[config.mk]
export PLATFORM = ihp-sg13g2
export DESIGN_NAME = bcd2_seg_scan
export DESIGN_NICKNAME = d
export VERILOG_FILES = /design/src/rtl/bcd2_seg_scan.sv
export SDC_FILE = /design/constraint.sdc
export NUM_CORES = 1
export LEC_CHECK = 0
export ABC_AREA = 1
export BUFFER_PORTS_ARGS = -buffer_cell sg13g2_buf_2
export CAP_MARGIN = 0
export CORE_AREA = 17 17 80 83
export DETAILED_ROUTE_END_ITERATION = 12
export DIE_AREA = 0 0 97 100
export PLACE_DENSITY = 0.68
export SYNTH_ARGS = -nofsm -noshare
export SYNTH_HDL_FRONTEND = slang
export SYNTH_SLANG_ARGS = --single-unit
export TNS_END_PERCENT = 20
[constraint.sdc]
create_clock -name clk -period 0.9 [get_ports clk]
set_input_delay 0.045 -clock clk [delete_from_list [all_inputs] [get_ports clk]]
set_output_delay 0.045 -clock clk [all_outputs]
set_load 0.02 [all_outputs]
[src/rtl/bcd2_seg_scan.sv]
// rtl/bcd2_seg_scan.sv - two-digit BCD to 7-segment multiplexed display scanner
// Outputs decode from registered state only; ld reloads the digits and restarts the scan.
module bcd2_seg_scan #(
  parameter int DIV      = 4,
  parameter bit BLANK_LZ = 1'b1
) (
  input  logic       clk,
  input  logic       rst_b,
  input  logic       ld,
  input  logic [3:0] d,
  input  logic [3:0] u,
  output logic [6:0] seg,
  output logic [1:0] an,
  output logic       err
);

  localparam int CW = $clog2(DIV);
  localparam logic [CW-1:0] CNT_LAST = CW'(DIV - 1);

  localparam logic [1:0] S_IDLE   = 2'd0;
  localparam logic [1:0] S_SHOW_U = 2'd1;
  localparam logic [1:0] S_SHOW_D = 2'd2;

  logic [1:0]    state_q, state_d;
  logic [CW-1:0] cnt_q, cnt_d;
  logic [3:0]    dr_q, dr_d;
  logic [3:0]    ur_q, ur_d;

  function automatic logic [6:0] enc(input logic [3:0] v);
    logic [6:0] s;
    case (v)
      4'd0:    s = 7'h3F;
      4'd1:    s = 7'h06;
      4'd2:    s = 7'h5B;
      4'd3:    s = 7'h4F;
      4'd4:    s = 7'h66;
      4'd5:    s = 7'h6D;
      4'd6:    s = 7'h7D;
      4'd7:    s = 7'h07;
      4'd8:    s = 7'h7F;
      4'd9:    s = 7'h6F;
      default: s = 7'h40;
    endcase
    return s;
  endfunction

  // A load always wins, including over the phase wrap, so every load starts a full units phase.
  always_comb begin
    state_d = state_q;
    cnt_d   = cnt_q;
    dr_d    = dr_q;
    ur_d    = ur_q;
    if (ld) begin
      dr_d    = d;
      ur_d    = u;
      cnt_d   = '0;
      state_d = S_SHOW_U;
    end else begin
      case (state_q)
        S_SHOW_U, S_SHOW_D: begin
          if (cnt_q == CNT_LAST) begin
            cnt_d   = '0;
            state_d = (state_q == S_SHOW_U) ? S_SHOW_D : S_SHOW_U;
          end else begin
            cnt_d = cnt_q + 1'b1;
          end
        end
        S_IDLE:  state_d = S_IDLE;
        default: state_d = S_IDLE;
      endcase
    end
  end

  always_ff @(posedge clk or negedge rst_b) begin
    if (!rst_b) begin
      state_q <= S_IDLE;
      cnt_q   <= '0;
      dr_q    <= 4'd0;
      ur_q    <= 4'd0;
    end else begin
      state_q <= state_d;
      cnt_q   <= cnt_d;
      dr_q    <= dr_d;
      ur_q    <= ur_d;
    end
  end

  // Blanked leading zero keeps its enable asserted so the scan rhythm never changes.
  always_comb begin
    seg = 7'h00;
    an  = 2'b11;
    err = 1'b0;
    case (state_q)
      S_SHOW_U: begin
        an  = 2'b10;
        seg = enc(ur_q);
        err = (dr_q > 4'd9) | (ur_q > 4'd9);
      end
      S_SHOW_D: begin
        an  = 2'b01;
        seg = (BLANK_LZ && (dr_q == 4'd0)) ? 7'h00 : enc(dr_q);
        err = (dr_q > 4'd9) | (ur_q > 4'd9);
      end
      default: begin
        seg = 7'h00;
        an  = 2'b11;
        err = 1'b0;
      end
    endcase
  end

endmodule

Word level (Yosys, flattened, before mapping)
Memory sizes are Yosys's and may differ from the RTL's.
Index checks and enable logic that the tools add are counted.
{ "totals": {"word_cells": 28, "memories": 2, "mem_bits_ro": 224, "out_inout_bits": 10, "reg_bits": 12} }
{ "memory_table": {"columns": ["memory", "words", "word_bits", "rd", "rd_ports_with_merged_regs", "write_ports", "line", "source"], "rows": [
  ["(name not given)", 16, 7, 1, 0, 0, "31", "case (v)"],
  ["(name not given)", 16, 7, 1, 0, 0, "31", null]
]} }
{ "op_classes": {"eq_ne": 4, "bitwise_logic": 1, "mux": 11, "addsub": 1, "reduce_logical": 3, "n_lt_le_gt_ge": 2} }
{ "ops": {"columns": ["operator", "count"], "rows": [
  ["$mux 2", 7],
  ["$pmux 7 s2", 1],
  ["$gt 4x4->1 const B", 2],
  ["$mux 7", 1],
  ["$eq 2x2->1 const B", 2],
  ["$logic_not 4->1", 1],
  ["$pmux 2 s2", 1],
  ["$ne 3x1->1 const B", 1],
  ["$add 2x1->2 const B", 1],
  ["$eq 2x1->1 const B", 1],
  ["$reduce_bool 2->1", 1],
  ["$reduce_or 2->1", 1],
  ["$mux 1", 1],
  ["$or 1x1->1", 1]
]} }

Depth between registers and ports, before layout
Gate-level depths: netlist (run 1).
{ "logic_depth": {"depth_word": 5, "ltp_mapped": 7, "mapped_depth_nobuf": 7} }

Worst setup path after synthesis (run 1)
No wires, ideal clock.
{ "synth_path": {"kind": "flip-flop to flip-flop", "start": "register state_q[1]", "end": "register cnt_q[0]", "n_path_buf": 0, "t_required_ps": 784, "path_stages_with_launch": 7, "slack_ps": 187, "t_arrival_ps": 597, "setup_time_ps": 116, "cell_sequence": "dfrbpq_1 inv_4 nand2_2 inv_2 nor2_1 o21ai_1 and2_1"} }
{ "synth_between": {"elab_chain_cells": 3} }
{ "synth_rtl": {"columns": ["item", "line", "source"], "rows": [
  ["start: declaration", "24", "logic [1:0] state_q, state_d;"],
  ["start signal: assignment", "81", "state_q <= state_d;"],
  ["$eq 2x1->1 or $eq 2x2->1 (tied branches)", "59", "case (state_q)"],
  ["$reduce_or 2->1 (no line) (*)", null, null],
  ["$reduce_bool 2->1 (no line) (*)", null, null],
  ["end signal: assignment", "82", "cnt_q <= cnt_d;"],
  ["end: declaration", "25", "logic [CW-1:0] cnt_q, cnt_d;"]
]} }
Every way passes the cells marked *; elsewhere a longest branch is shown, timed or not.
A chain may end at the register's enable or synchronous reset.

Worst setup path in the final report (run 1)
{ "layout_path": {"start": "register dr_q[1]", "end": "output seg[4]"} }
{ "layout_between": {"elab_chain_cells": 3} }
{ "layout_rtl": {"columns": ["item", "line", "source"], "rows": [
  ["start: declaration", "26", "logic [3:0] dr_q, dr_d;"],
  ["start signal: assignment", "83", "dr_q <= dr_d;"],
  ["$mem_v2 16x7 or $logic_not 4->1 (tied branches)", null, null],
  ["$mux 7 (*)", "101", "seg = (BLANK_LZ && (dr_q == 4'd0)) ? 7'h00 : enc(dr_q);"],
  ["$pmux 7 s2 (*)", "93", "case (state_q)"],
  ["end: declaration", "12", "output logic [6:0] seg,"]
]} }
Marks and branches as above.

==> metrics.yaml, run 1 <==
outcome:
  status: "finished, violations left"
  violations: "negative setup slack"
clock_network:
  cts_buffer_depth: 2
  hold_buffers: 0
  cts_tree: "built"
  root_buffer: "buf_2"
  clkTransAtPathRegs_ps: 60
  h-tree-depth: 1
  cts.sinks: 12
  clk_latency_ps: 160
  cts_buffers: 3
worst_setup_path:
  worstSetupStartpointType: "register"
  critical_path_arrival_ps: 910
  cp-end-kind: "output pin"
  critPathMaxFanout: 6
  path_cells: "o21ai_1 > nand2_2 > buf_1 > o21ai_1 > buf_2"
  cp_slowest_cell: "dfrbpq_2"
  critical_path_class: "reg2out"
  crit_path_frequent_cell: "o21ai_1"
  cp.required_ps: 850
  critPathTopFamily: "flip-flops"
  crit_buf_inv: 2
  cpPeakStageDelay_ps: 230
synthesis:
  yosys.area.top_type: "dfrbpq_1"
  synthCells: 113
  yosys.cell_count.top_type: "nand2_1"
  yosysWarnings: 1
  netlist.area_leader.share_pct: 41.38
  synth_nets: 124
  synth_cell_types: 19
  postSynthAreaPerCell_um2: 12.57
  yosys_register_bits: 12
  yosys-top-cells-area: "dfrbpq_1 41%, nand2_1 16%, o21ai_1 14%, nor2_1 4.1%, a21oi_1 3.2%"
  synth_common_cells: "32 x nand2_1, 22 x o21ai_1, 12 x dfrbpq_1"
  synthFlopType: "dfrbpq_1"
  ys_seq_area_share_pct: 41.38
  syn-cell-area_um2: 1421
power_and_ir_drop:
  peakVddDrop_mv: 6.305
  p_int_mw: 1.143
  p_clk_share_pct: 9.8
  p_sw_mw: 0.5329
  cellLeakagePower_nw: 132.7
  p_sw_share_pct: 31.80
  p_total_mw: 1.676
  seqPwrFrac_pct: 53.4
  powerDensity_nw_per_um2: 963.1
  combinationalPowerShare_pct: 36.9
job:
  max_cap_viol_count: 0
place:
  hpwl_um: 2160
  placed_cells: 134
  gp_congestion: 0.4704
  portBuffers: 20
grt:
  first_global_vias: 769
  grt_start_max_net_pins: 9
  grt_pass1_wl_um: 4456
  antenna_found_initial: 0
  gr-total-overflow: 0
  track_usage_pct: 4.179
sta:
  max_freq_mhz: 1047
  rsz0062_at_grt: "yes"
  fin_skew_ps: 0.03152
  slew_violations: 0
  layout_setup_ws_ps: -55.50
  setup_viol: 6
  finalHoldViolations: 0
  drv_fanout: 0
  post-route-period-util_pct: 106.2
  finalCriticalPeriod_ps: 955.5
  max_slew_margin_pct: 94.73
  worst_pin_slew_ps: 132.2
drt:
  drc: 0
  drtAntennaViolNets: 0
  drt-pass1-iter-count: 4
  vias_per_cell: 5.431
  drt_wl_total_um: 2699
  drtIter0Drc: 65
  vias: 782
  routedWlPerCell_um: 18.74
final_layout:
  layout.cells.non_filler: 144
  antennaDiodeCount: 0
  drive_gt1_share_pct: 39.58
  nNetsFinal: 157
  areaGrowthSynthToFinish_pct: 22.48
die:
  dieArea_um2: 9700
  num_rows: 16
  taps: 0
  initial_core_util_pct: 37.64
  dieHeight_um: 100
  die_x_um: 97
  io-pin-count: 21
  core_area_um2: 3774
worst_hold_path:
  min_path_type: "in2reg"
==> tightest hold or removal path, stage by stage <==
cell,delay [ps]
buf_2,60
nand2_1,30
o21ai_1,40
==> power groups by stage <==
| stage | clock (mW) | combinational (mW) | sequential [mW] |
|---|---|---|---|
| 4_1_cts | 0.171 | 0.616 | 0.891 |
| 3_3_place_gp | 0 | 0.580 | 0.891 |
| 5_1_grt | 0.198 | 0.692 | 0.901 |
| 2_1_floorplan | 0 | 0.387 | 0.887 |
| 3_5_place_dp | 0 | 0.591 | 0.894 |
| 6_report | 0.164 | 0.618 | 0.894 |
==> final timing paths <==
kind	start	cells after the start	to	slack [ps]
setup / recovery	dr_q[1]	5	seg[4]	-60
hold / removal	d[3]	3	dr_q[3]	40
setup reg to reg	state_q[1]	7	cnt_q[0]	120
hold reg to reg	cnt_q[1]	2	cnt_q[1]	300
max in group asynchronous	rst_b	2	state_q[0]	620
min in group asynchronous	rst_b	1	dr_q[1]	90
==> through the flow <==
stage	utilization, %	cell area, um^2	setup WS [ps]	hold slack (ps)	TNS [ps]
finish	46.11	1740	-55.50	38.43	-262.6
global route	46.11	1740	-158.1	29.14	-986.1
detailed placement	42.60	1608	43.83	211.9	0
floorplan	-	1421	187.0	142.0	0
global placement	42.60	1608	60.20	210.7	0
CTS	45.43	1715	-42.83	33.95	-186.5
==> kinds of logic (layout without fill, tap and decap cells) <==
group                  Yosys count  count (layout)  synth area share (%)
buffers and inverters           16              47                 7.663
flip-flops                      12              12                 41.38
AND/OR/NAND/NOR                 54              54                 30.01
AO/OA/AOI/OAI                   31              31                 20.94
==> routing by layer <==
metal,track usage [%],vias up,routed length (um)
Metal1,-,439,-
Metal2,12.31,332,1567
Metal3,5.469,11,1077
Metal4,0,0,54
Metal5,0,-,0
==> what timing repair did <==
item                       4_1_cts  5_1_grt
setup endpoints to repair        7        8
pin swaps                        6        4
setup buffers                    5        2
resized for setup               17        4
==> cell usage in the layout (no fill, tap or decap), drive strengths merged <==
master / n
a21o: 1
a21oi: 7
a22oi: 1
and2: 1
buf: 33
dfrbpq: 12
inv: 14
nand2: 34
nand2b: 1
nand3: 5
nor2: 11
nor2b: 1
nor3: 1
o21ai: 22
==> area by class of cell <==
class | instances | area, um^2
flip-flops and latches | 12 | 602.4
fillers | 250 | 2034
repair buffers | 30 | 259.5
multi-input cells | 85 | 753.0
clock buffers | 3 | 27.22
inverters | 14 | 97.98
==> registers in the layout (all words and copies together) (netlist names) <==
register	count
cnt_q	2
state_q	2
dr_q	4
ur_q	4
Power figures use the tool's default switching activity.
==> run 2, diff against run 1 <==
--- a/config.mk
+++ b/config.mk
@@ -9,9 +9,10 @@
 export BUFFER_PORTS_ARGS = -buffer_cell sg13g2_buf_2
 export CAP_MARGIN = 0
 export CORE_AREA = 17 17 80 83
+export CTS_CLUSTER_DIAMETER = 30
 export DETAILED_ROUTE_END_ITERATION = 12
 export DIE_AREA = 0 0 97 100
-export PLACE_DENSITY = 0.68
+export PLACE_DENSITY = 0.7
 export SYNTH_ARGS = -nofsm -noshare
 export SYNTH_HDL_FRONTEND = slang
 export SYNTH_SLANG_ARGS = --single-unit
==> run 2 against run 1 <==
Net effect: setup slack worse by 1.4 ps; final cell count is 2.1% lower; first-iteration DRC count is 31% lower; clock skew hardly changed; critical path type unchanged; via count is 1.8% lower; combinational power is 2% lower; total power is 0.12% lower; critical endpoint is now seg[5]; clock-buffer cell count stayed put; critical path depth is 1 higher; the flow still finishes with violations (negative setup slack); clock power is 3% higher; register-to-register slack worse by 40 ps.
==> metrics.yaml, run 2 (synthesis gave the netlist of run 1 again) <==
drt:
  drt_wl_total_um: 2661
  routedWlPerCell_um: 18.87
  vias_per_cell: 5.447
  vias: 768
  drtIter0Drc: 45
  drc: 0
  drt-pass1-iter-count: 4
  drtAntennaViolNets: 0
sta:
  worst_pin_slew_ps: 155.8
  rsz0062_at_grt: "yes"
  setup_viol: 7
  finalHoldViolations: 0
  post-route-period-util_pct: 106.3
  max_freq_mhz: 1045
  fin_skew_ps: 0.06101
  slew_violations: 0
  drv_fanout: 0
  finalCriticalPeriod_ps: 956.9
  layout_setup_ws_ps: -56.88
  max_slew_margin_pct: 93.79
clock_network:
  clk_latency_ps: 170
  cts_tree: "built"
  clkTransAtPathRegs_ps: 70
  h-tree-depth: 1
  cts.sinks: 12
  cts_buffers: 3
  root_buffer: "buf_2"
  cts_buffer_depth: 2
worst_setup_path:
  cpPeakStageDelay_ps: 220
  critical_path_arrival_ps: 910
  r2r_start: "state_q[1]"
  reg2reg_setup_slack_ps: 80
  crit_start: "dr_q[1]"
  cp-end-kind: "output pin"
  worstSetupStartpointType: "register"
  cp_slowest_cell: "dfrbpq_2"
  critPathMaxFanout: 6
  cp.required_ps: 850
  critPathTopFamily: "simple AND/OR/NAND/NOR gates"
  path_cells: "o21ai_1 > nand2_2 > nor2_2 > nand2b_1 > nand2_1 > buf_2"
  critical_path_class: "reg2out"
  crit_buf_inv: 1
die:
  num_rows: 16
  dieArea_um2: 9700
  die_x_um: 97
  dieHeight_um: 100
  initial_core_util_pct: 37.64
  io-pin-count: 21
  taps: 0
  core_area_um2: 3774
final_layout:
  nNetsFinal: 154
  final_common_cell: "nand2_1"
  antennaDiodeCount: 0
  final_cell_mix: "27 x nand2_1, 25 x buf_2, 22 x o21ai_1"
  fillCellCount: 261
  drive_gt1_share_pct: 40.43
  areaGrowthSynthToFinish_pct: 20.69
  reg.largest.list: "dr_q (4), ur_q (4)"
grt:
  metal2_usage_pct: 11.72
  grt_start_max_net_pins: 9
  gr-usage-metal3_pct: 5.507
  track_usage_pct: 4.067
  first_global_vias: 802
  grt.busiest_layer: "Metal2"
  grtUsagemetal4_pct: 0
  gr-total-overflow: 0
  grt_pass1_wl_um: 4348
  antenna_found_initial: 0
power_and_ir_drop:
  powerDensity_nw_per_um2: 976.2
  cellLeakagePower_nw: 132.6
  peakVddDrop_mv: 4.866
  p_total_mw: 1.674
place:
  portBuffers: 20
  pre_cts_ws_ps: 55.83
  hpwl_um: 2157
  gp_congestion: 0.4590
outcome:
  status: "finished, violations left"
  violations: "negative setup slack"
worst_hold_path:
  min_path_type: "in2reg"
  hold_path_startpoint: "u[3]"
job:
  max_cap_viol_count: 0
run 2: changes by cell type in the layout (fill, tap and decap cells not counted):
| cell | delta |
|---|---|
| buf_1 | -2 |
| inv_2 | +2 |
| buf_2 | -1 |
| inv_1 | -1 |
| inv_4 | -1 |
| nand2_1 | +1 |
| nand2_2 | -1 |
| nor2_1 | -1 |
| nor2_2 | +1 |
run 2: worst min-delay path, cell delays in order:
cell and delay (ps):
buf_2 60, nand2_1 30, o21ai_1 40
run 2: area by class of cell:
cell class / instances / area [um^2] / share of cell area (%)
clock buffer: 3 / 27.22 / 1.587
inverter: 14 / 96.16 / 5.608
multi-input combinational: 85 / 753.0 / 43.92
sequential: 12 / 602.4 / 35.13
timing repair buffer: 27 / 235.9 / 13.76
run 2: where the power goes:
part	switching, mW	total [mW]	internal, mW
sequential	0.0505	0.896	0.846
clock	0.102	0.169	0.0667
combinational	0.382	0.608	0.226
run 2: routing by layer:
| layer | up-vias | share of wire [%] | routed length (um) |
|---|---|---|---|
| Metal3 | 3 | 39 | 1037 |
| Metal5 | - | 0 | 0 |
| Metal4 | 0 | 0.26 | 7 |
| Metal2 | 333 | 61 | 1616 |
| Metal1 | 432 | - | - |
run 2: per-stage QoR:
step           area [um^2]  cells  setup TNS [ps]  utilization [%]  hold slack (ps)
6_report              1715    141          -243.2            45.43            31.32
5_1_grt               1715    141          -978.9            45.43            24.96
4_1_cts               1709    141          -146.6            45.29            33.26
3_5_place_dp          1622    136               0            42.98            213.4
3_3_place_gp          1622    136               0            42.98            210.8
2_1_floorplan         1421    113               0                -            142.0
run 2: final timing paths:
kind	endpoint	depth (start not counted)
max in group asynchronous	ur_q[0]	2
min	ur_q[3]	3
min in group asynchronous	dr_q[3]	1
min reg2reg	cnt_q[1]	2
max	seg[5]	6
max reg2reg	cnt_q[1]	7
run 2: timing repair:
item,CTS,global route
setup buffers,2,0
setup endpoints to repair,7,8
gates resized for setup,18,2
pin swaps,4,1
hold buffers,0,0
==> run 3, diff against run 2 <==
--- a/config.mk
+++ b/config.mk
@@ -12,7 +12,7 @@
 export CTS_CLUSTER_DIAMETER = 30
 export DETAILED_ROUTE_END_ITERATION = 12
 export DIE_AREA = 0 0 97 100
-export PLACE_DENSITY = 0.7
+export PLACE_DENSITY_LB_ADDON = 0.1
 export SYNTH_ARGS = -nofsm -noshare
 export SYNTH_HDL_FRONTEND = slang
 export SYNTH_SLANG_ARGS = --single-unit
==> run 3 against run 2 <==
Net effect: the flow still finishes with violations (negative setup slack); via count rose by 2.7%; sequential cell count did not move; final cell count rose by 1.4%; final area rose by 0.74%; global-route usage rose by 0.49 points; sequential share of layout area fell by 0.36 points; non-clock buffer count rose by 2; critical path type unchanged.
==> metrics.yaml, run 3 (synthesis gave the netlist of run 1 again) <==
outcome:
  status: "finished, violations left"
  violations: "negative setup slack"
place:
  dpl_cell_area_um2: 1622
  gp_congestion: 0.4581
  portBuffers: 20
  pre_cts_ws_ps: 37.91
  hpwl_um: 2283
sta:
  setup_viol: 6
  layout_setup_ws_ps: -36.10
  finalCriticalPeriod_ps: 936.1
  finalHoldViolations: 0
  max_freq_mhz: 1068
  drv_fanout: 0
  slew_violations: 0
  post-route-period-util_pct: 104.0
  max_slew_margin_pct: 94.46
  rsz0062_at_grt: "yes"
  finalSetupTns_ps: -162.0
  worst_pin_slew_ps: 138.9
  fin_skew_ps: 0.07860
clock_network:
  h-tree-depth: 1
  cts_tree: "built"
  cts_buffer_depth: 2
  clk_latency_ps: 160
  root_buffer: "buf_2"
  clkTransAtPathRegs_ps: 70
  cts.sinks: 12
  cts_buffers: 3
  hold_buffers: 0
grt:
  grt_pass1_wl_um: 4816
  gr-usage-metal3_pct: 6.912
  gr-total-overflow: 0
  metal2_usage_pct: 12.09
  grt_start_max_net_pins: 9
  antenna_found_initial: 0
  first_global_vias: 873
  grtUsagemetal4_pct: 0
  track_usage_pct: 4.558
  grt.busiest_layer: "Metal2"
final_layout:
  nNetsFinal: 156
  areaGrowthSynthToFinish_pct: 21.58
  fillCellCount: 254
  antennaDiodeCount: 0
  multi_input_area_um2: 753.0
  drive_gt1_share_pct: 39.16
  reg.largest.list: "dr_q (4), ur_q (4)"
  fin_area_um2: 1727
  final_cell_mix: "26 x nand2_1, 26 x buf_2, 22 x o21ai_1"
  register_area_um2: 600.6
power_and_ir_drop:
  powerDensity_nw_per_um2: 966.3
  p_int_mw: 1.139
  combinationalPowerShare_pct: 36.4
  p_sw_share_pct: 31.77
  cellLeakagePower_nw: 133.1
  p_clk_share_pct: 10.2
  p_sw_mw: 0.5302
  seqPwrFrac_pct: 53.4
  peakVddDrop_mv: 29.22
drt:
  drt-pass1-iter-count: 4
  drc: 0
  vias: 789
  drtAntennaViolNets: 0
  drt_wl_total_um: 2797
  routedWlPerCell_um: 19.56
  vias_per_cell: 5.517
  drtIter0Drc: 41
worst_setup_path:
  worstSetupStartpointType: "register"
  critical_path_class: "reg2out"
  cp-end-kind: "output pin"
  critPathMaxFanout: 3
  cp.required_ps: 850
  critical_path_arrival_ps: 890
die:
  die_x_um: 97
  core_area_um2: 3774
  dieArea_um2: 9700
  taps: 0
  num_rows: 16
  dieHeight_um: 100
  initial_core_util_pct: 37.64
  io-pin-count: 21
job:
  max_cap_viol_count: 0
worst_hold_path:
  min_path_type: "in2reg"
## run 3: power groups by stage
| stage | registers (mW) | clock network, mW | logic [mW] |
|---|---|---|---|
| floorplan | 0.887 | 0 | 0.387 |
| global placement | 0.893 | 0 | 0.593 |
| detailed placement | 0.894 | 0 | 0.592 |
| CTS | 0.890 | 0.173 | 0.619 |
| global route | 0.899 | 0.193 | 0.698 |
| finish | 0.891 | 0.169 | 0.608 |
## run 3: stage by stage
| stage | hold slack [ps] | cells | utilization, % | power (mW) |
|---|---|---|---|---|
| 6_report | 33.06 | 143 | 45.77 | 1.669 |
| 5_1_grt | 27.47 | 143 | 45.77 | 1.790 |
| 4_1_cts | 29.54 | 143 | 45.77 | 1.682 |
| 3_5_place_dp | 211.3 | 136 | 42.98 | 1.486 |
| 3_3_place_gp | 209.8 | 136 | 42.98 | 1.486 |
| 2_1_floorplan | 142.0 | 113 | - | 1.273 |
## run 3: layout make-up
| type | instances | area share, % |
|---|---|---|
| clock buffer | 3 | 1.576 |
| inverter | 14 | 5.462 |
| multi-input combinational | 85 | 43.59 |
| sequential | 12 | 34.77 |
| timing repair buffer | 29 | 14.60 |
## run 3: final timing paths
check,startpoint,end,slack (ps),depth (start not counted)
hold / removal,u[3],ur_q[3],30,3
min in group asynchronous,rst_b,cnt_q[1],80,1
hold reg to reg,cnt_q[1],cnt_q[1],310,2
setup reg to reg,state_q[1],cnt_q[1],100,7
max in group asynchronous,rst_b,dr_q[0],610,2
setup / recovery,dr_q[3],seg[5],-40,7
## run 3: layer usage
layer,share of wire [%],wire length [um],up-vias
Metal4,3.5,97,0
Metal2,52,1468,337
Metal3,44,1231,14
Metal5,0,0,-
Metal1,-,-,438
## run 3: what timing repair did
item                                    CTS  global route
endpoints found under the hold margin     0             0
gates cloned                              0             0
endpoints found under the setup margin    8             8
pin swaps                                 4             1
setup buffers                             4             0
resized for setup                        19             0
## run 3: critical path, stage by stage (launching register included)
cell      delay [ps]
dfrbpq_2         210
buf_2             90
o21ai_1           70
nand2_2           90
nor2_2            70
nand2b_1          60
nand2_1           40
buf_2            100
